## src/rtl/arb_mux_reg.sv

```systemverilog
// ---------------------------------------------------------------------------
// arb_mux_reg
//
// Flow-controlled N:1 merge point with one output register stage. Each input
// has a valid/ready handshake; the single output has a registered valid and
// data plus a consumer ready. The winning input is picked either explicitly
// (mode 0, by sel) or by a round-robin arbiter (mode 1) that starts its scan
// at an internal pointer and moves past the last winner.
//
// Parameters:
//   WIDTH  data width of each input and of the output
//   N      number of inputs (2..16)
//   SW     width of sel, derived from N (not overridable)
//
// Ports:
//   clk        rising-edge clock
//   rst        synchronous active-high reset
//   in_data    N*WIDTH packed inputs, input i at [i*WIDTH +: WIDTH]
//   in_valid   per-input valid
//   in_ready   per-input ready, combinational, at most one bit high
//   sel        input index used in mode 0
//   mode       0 = explicit select, 1 = round-robin
//   out_data   registered output data
//   out_valid  registered output valid
//   out_ready  consumer ready
// ---------------------------------------------------------------------------
module arb_mux_reg #(
    parameter  int WIDTH = 32,
    parameter  int N     = 4,
    localparam int SW    = (N > 1) ? $clog2(N) : 1
) (
    input  logic               clk,
    input  logic               rst,
    input  logic [N*WIDTH-1:0] in_data,
    input  logic [N-1:0]       in_valid,
    output logic [N-1:0]       in_ready,
    input  logic [SW-1:0]      sel,
    input  logic               mode,
    output logic [WIDTH-1:0]   out_data,
    output logic               out_valid,
    input  logic               out_ready
);

    logic [SW-1:0]    ptr;
    logic [SW-1:0]    gnt;
    logic             gnt_v;
    logic             load_en;
    logic             accept;
    logic [WIDTH-1:0] gnt_data;
    int               idx;

    // The register can take a new entry when it is empty or being drained.
    assign load_en = !out_valid || out_ready;

    // Grant selection. In mode 0 an out-of-range sel simply never matches an
    // input, so nothing is granted. In mode 1 the rotated scan runs from the
    // farthest offset down to the pointer, so the entry nearest the pointer
    // is the one left standing.
    always_comb begin
        gnt   = '0;
        gnt_v = 1'b0;
        idx   = 0;
        if (!mode) begin
            gnt = sel;
            for (int i = 0; i < N; i++) begin
                if (int'(sel) == i && in_valid[i]) begin
                    gnt_v = 1'b1;
                end
            end
        end else begin
            for (int k = N - 1; k >= 0; k--) begin
                idx = int'(ptr) + k;
                if (idx >= N) begin
                    idx = idx - N;
                end
                if (in_valid[idx]) begin
                    gnt = SW'(idx);
                end
            end
            gnt_v = |in_valid;
        end
    end

    // Ready goes to the granted input only, and the data mux follows the
    // grant with an explicit loop so an out-of-range index never slices.
    always_comb begin
        in_ready = '0;
        gnt_data = '0;
        for (int i = 0; i < N; i++) begin
            if (int'(gnt) == i) begin
                in_ready[i] = load_en && gnt_v;
                gnt_data    = in_data[i*WIDTH +: WIDTH];
            end
        end
    end

    // gnt_v already implies the granted input is valid.
    assign accept = load_en && gnt_v;

    // Output register and round-robin pointer. Refill takes priority over
    // drain, which is what gives one transfer per cycle under out_ready.
    always_ff @(posedge clk) begin
        if (rst) begin
            out_valid <= 1'b0;
            out_data  <= '0;
            ptr       <= '0;
        end else begin
            if (accept) begin
                out_data  <= gnt_data;
                out_valid <= 1'b1;
                if (mode) begin
                    ptr <= (int'(gnt) == N - 1) ? '0 : gnt + SW'(1);
                end
            end else if (out_ready) begin
                out_valid <= 1'b0;
            end
        end
    end

endmodule

```

## config.mk

```make
export PLATFORM = asap7
export DESIGN_NAME = arb_mux_reg
export DESIGN_NICKNAME = d
export VERILOG_FILES = /design/src/rtl/arb_mux_reg.sv
export SDC_FILE = /design/constraint.sdc
export NUM_CORES = 1
export LEC_CHECK = 0
export BUFFER_PORTS_ARGS = -buffer_cell BUFx4_ASAP7_75t_R
export CAP_MARGIN = 20
export CORE_ASPECT_RATIO = 1.25
export CORE_MARGIN = 1.2
export CORE_UTILIZATION = 52
export CORNER = TC
export CTS_CLUSTER_SIZE = 25
export DETAILED_ROUTE_END_ITERATION = 7
export PLACE_DENSITY = 0.87
export SLEW_MARGIN = 20
export SYNTH_ARGS = -nofsm -noshare
export SYNTH_HDL_FRONTEND = slang
export SYNTH_SLANG_ARGS = --single-unit
export TNS_END_PERCENT = 10
```

## constraint.sdc

```tcl
# times in ps, capacitances in fF
create_clock -name clk -period 440 [get_ports clk]
set_input_delay 44 -clock clk [delete_from_list [all_inputs] [get_ports clk]]
set_output_delay 44 -clock clk [all_outputs]
set_load 2 [all_outputs]
```

==> results.toml, run 1 <==
[status]
status = "finished clean"

[sta]
relSlewSlack_pct = 58.6
setup_viol = 0
fmax_mhz = 2340
finalHoldWorstSlack_ps = 3.29
setup_tns_ps = 0
tightest_slew_ps = 133
hold_violations = 0
fin_crit_ps = 427
slew_viol_final = 0
min_period_over_period_pct = 97.1
fin_skew_ps = 3.69
rsz0062_at_grt = "false"

[yosys]
synthCells = 382
syn_area_per_cell_um2 = 0.125
seq_area_frac_synth_pct = 21.4
netlist_area_um2 = 47.7
synth_seq_cells = 35
synth_nets = 520
synth_cell_types = 32
yosysWarnings = 1

[drt]
drcViolationCount = 0
totalWireLength_um = 1400
drt_iter0_drc = 202
drtAntennaViolNets = 0
wl_m2_um = 453
wl_m4_um = 157
dr.pass1.iters = 4
routedWlPerCell_um = 2.31
avgViaCountPerCell = 7.75
m3_length_um = 664
vias = 4681

[place]
hpwlAfterDp_um = 1080
gp_congestion = 0.554
port_buffers = 174

[cells_and_area]
nFillCells = 503
layout_common_cells = "BUFx4, AND4x1, INVx1"
drive_above_1_share_pct = 53.6
final_nets = 663
area_growth_pct = 36.7
ff_latch_area_um2 = 10.2
multiInputGateArea_um2 = 31.1
final_common_cell = "BUFx4"
diodes = 0

[clock_network]
holdBufCountCts = 0
insertion_delay_ps = 52
path_clk_slew_ps = 33
ctsResizeCount = 0
clock_sinks = 35
h-tree-depth = 2
cts_buffer_depth = 2
cts_tree = "done"
cts_setup_buffers = 0
numCtsBuffers = 5
cts-root-buf = "BUFx2"

[worst_setup_path]
cp-start-kind = "flop"
required_ps = 396
critPathMaxFanout = 25
path_class = "flop to primary output"
crit_arrival_ps = 383
setup.worst_path.end_class = "primary output"

[power]
p_leak_nw = 58.3
powerDensity_nw_per_um2 = 5620
peakVddDrop_v = 0.00228

[grt]
grt.busiest_layer = "M2"
grt_pass1_vias = 4423
grtUsageTotal_pct = 11.5
gr-usage-m3_pct = 22.8
m2_usage_pct = 23.3
gr-total-overflow = 0
grt_pass1_wl_um = 2220
use_m4_pct = 3.94
grt_start_max_net_pins = 42

[flow_run]
maxCapViolCount = 0

[die]
dieWidth_um = 11.0
start_util_pct = 53.5
ios = 175
fp-row-count = 39
die-area_um2 = 144
core_area_um2 = 89.3
die_h_um = 13.1

[hold_path]
hp-class = "input port to flop"
-- routing by layer --
metal  vias to the layer above  share of wire, %
M1                        1783                 -
M2                        2397                32
M3                         384                47
M4                         117                11
M5                           0               8.8
M6                           0                 0
M7                           -                 0
-- synthesized netlist by cell type (all sizes together) --
master	number	share of area [%]
BUF	50	9.2
NAND2	3	0.55
INV	46	4.3
DFFHQN	35	21
OA31	34	16
AOI21	2	0.49
OR5	1	0.24
NAND3	1	0.34
MAJ	1	0.27
OA211	36	8.8
NOR2	5	0.92
OR3	7	1.3
OR4	5	1.1
OA21	7	1.5
OAI21	2	0.49
AO221	31	9.5
AO32	1	0.24
AND2	3	0.55
AND4	67	14
AO211	1	0.49
XNOR2	1	0.34
AND5	1	0.24
NOR3	1	0.34
AO21	33	6.0
OR2	2	0.37
AND3	6	1.1
-- cell families (layout without fill, tap and decap cells) --
kind of cell / Yosys count / in the layout / share of synthesized area, %
buffers and inverters: 96 / 240 / 13.6
AO/OA/AOI/OAI: 147 / 147 / 43.1
AND/OR/NAND/NOR: 102 / 102 / 21.4
adder cells (fa/ha/maj): 1 / 1 / 0.275
flip-flops: 35 / 35 / 21.4
XOR/XNOR: 1 / 1 / 0.336
-- critical path: stages (launching register included) --
cell and delay [ps]:
DFFHQNx1 90, OA211x2 60, OR4x1 38, OA211x2 68, OR3x1 39, INVx1 9
BUFx4 25
-- final timing paths --
check	from	endpoint	slack [ps]	cells past startpoint
hold reg to reg	out_data[31]	out_data[31]	63	2
hold / removal	rst	out_valid	3	2
setup reg to reg	ptr[1]	out_data[13]	62	6
setup / recovery	ptr[1]	in_ready[3]	13	6
-- per-stage QoR --
step	util [%]	cell area, µm²	std cells	power (W)	setup WS, ps
floorplan	-	47.7	382	0.000253	109
global placement	72.3	64.5	596	0.000311	80.2
detailed placement	72.3	64.5	596	0.000313	72.0
CTS	73.1	65.2	604	0.000367	15.6
global route	73.1	65.2	604	0.000379	1.55
finish	73.1	65.2	604	0.000367	12.8
-- registers in the layout, summed over array words and instances, names as in the netlist --
signal and cells:
out_data 32, out_valid 1, ptr 2
-- area by class of cell --
class / instances / share of cell area, %
multi-input cells: 251 / 47.6
repair buffers: 186 / 29.0
flip-flops and latches: 35 / 15.6
well taps: 78 / 3.49
inverters: 46 / 3.17
clock buffers: 8 / 1.09
-- power by group --
part           switching [W]  leakage (nW)  internal [W]
clock              0.0000319         0.784     0.0000255
combinational      0.0000819          49.6      0.000107
sequential        0.00000521          7.87      0.000116
(Power assumes the default switching activity.)
==> run 2, diff against run 1 <==
==> constraint.sdc (replaced) <==
# times in ps, capacitances in fF
create_clock -name clk -period 500 [get_ports clk]
set_input_delay 50 -clock clk [delete_from_list [all_inputs] [get_ports clk]]
set_output_delay 50 -clock clk [all_outputs]
set_load 2 [all_outputs]
==> run 2 against run 1 <==
- count of clock-buffer cells in the layout stayed put
- setup slack better by 30 ps
- flip-flop and latch count stayed put
- non-clock buffer count is 2 lower
- die area stayed put
- routed wire length is 3.1% higher
- hold slack better by 2.9 ps
- critical path type unchanged
- largest power group unchanged
- highest routed layer unchanged
==> results.toml, run 2 (synthesis gave the netlist of run 1 again) <==
[worst_setup_path]
path_class = "flop to primary output"
setup.worst_path.end_class = "primary output"
critPathMaxFanout = 34
cpMostUsedCell = "OR3x1"
path_cells = "AND2x2 > OR3x1 > AND3x1 > OR3x2 > OR3x1 > INVx1 > BUFx4"
required_ps = 450
crit_arrival_ps = 407
slowest_stage = "DFFHQNx1"
cp-start-kind = "flop"
slowest_delay_ps = 91

[die]
fp-row-count = 39
dieWidth_um = 11.0
ios = 175
core_area_um2 = 89.3
die_h_um = 13.1
start_util_pct = 53.5
die-area_um2 = 144

[power]
powerDensity_nw_per_um2 = 5240
p_leak_nw = 58.6
peakVddDrop_v = 0.00197

[drt]
routedWlPerCell_um = 2.39
drt_iter0_drc = 144
vias = 4750
avgViaCountPerCell = 7.89
totalWireLength_um = 1440
drcViolationCount = 0
drtAntennaViolNets = 0
dr.pass1.iters = 4

[clock_network]
cts_tree = "done"
clock_sinks = 35
path_clk_slew_ps = 35
insertion_delay_ps = 54
cts_buffer_depth = 2
cts_setup_buffers = 0
numCtsBuffers = 5
ctsResizeCount = 0
holdBufCountCts = 0
cts-root-buf = "BUFx2"
h-tree-depth = 2

[status]
status = "finished clean"

[place]
gp_congestion = 0.550
dp_cells = 594
dpl-instance-area_um2 = 64.3
hpwlAfterDp_um = 1090
port_buffers = 174

[sta]
rsz0062_at_grt = "false"
fmax_mhz = 2190
tightest_slew_ps = 146
hold_violations = 0
min_period_over_period_pct = 91.4
slew_viol_final = 0
setup_viol = 0
fin_crit_ps = 457
fin_skew_ps = 4.79
setup_tns_ps = 0
relSlewSlack_pct = 54.5

[cells_and_area]
final_common_cell = "BUFx4"
reg.largest.list = "out_data x32, ptr x2, out_valid x1"
area_growth_pct = 37.0
final_nets = 661
layout_common_cells = "BUFx4, AND4x1, INVx1"
diodes = 0
drive_above_1_share_pct = 53.4
regMostFlops = "out_data"
finalNonFillerCells = 602
largest_reg_flops = 32
final_area_um2 = 65.4

[grt]
grtUsageTotal_pct = 11.6
grt_pass1_vias = 4400
gr-total-overflow = 0
grt_pass1_wl_um = 2180
grt_start_max_net_pins = 43

[flow_run]
maxCapViolCount = 0

[hold_path]
hp-class = "input port to flop"
run 2: changes by cell type in the layout (fill, tap and decap cells not counted), sizes merged:
cell | before | now
BUF | 194 | 192
run 2: critical path: cells and delay by family, from the launching register on:
kind                   cells  cell delay, ps
buffers and inverters      2              34
flip-flops                 1              91
AND/OR/NAND/NOR            5             223
run 2: layer usage:
layer	vias to the layer above	track usage (%)	wire length, µm
M1	1779	-	-
M2	2432	23.3	455
M3	424	23.2	697
M4	115	3.45	164
M5	0	6.49	124
M6	0	0	0
M7	-	0	0
run 2: path summary, 6_finish.rpt:
| path | end | start | cells past startpoint | slack, ps |
|---|---|---|---|---|
| worst max-delay path | in_ready[3] | ptr[1] | 7 | 43 |
| worst min register to register | out_data[31] | out_data[31] | 2 | 64 |
| worst min-delay path | out_valid | rst | 2 | 6 |
| worst max register to register | out_data[12] | ptr[1] | 6 | 125 |
run 2: where the power goes:
part	total (W)	switching [W]	internal, W	leakage, nW
clock network	0.0000704	0.0000302	0.0000402	1.43
logic	0.000166	0.0000724	0.0000932	49.3
registers	0.000106	0.00000472	0.000102	7.87
total	0.000342	0.000107	0.000235	58.6
run 2: cell type report:
type,instances,area [µm²]
clock buffers,8,1.08
well taps,78,2.27
fillers,497,23.9
flip-flops and latches,35,10.2
multi-input cells,251,31.1
inverters,46,2.07
repair buffers,184,18.7
run 2: stage by stage:
stage                     total power, W  worst slack [ps]  util (%)  hold WS (ps)
after global placement          0.000273               113      72.0          63.6
after global routing            0.000352              28.4      73.2          1.63
final                           0.000342              43.1      73.2          6.19
after detailed placement        0.000275               106      72.0          65.1
after CTS                       0.000343              39.8      73.2          4.24
after floorplan                 0.000223               163         -          44.7
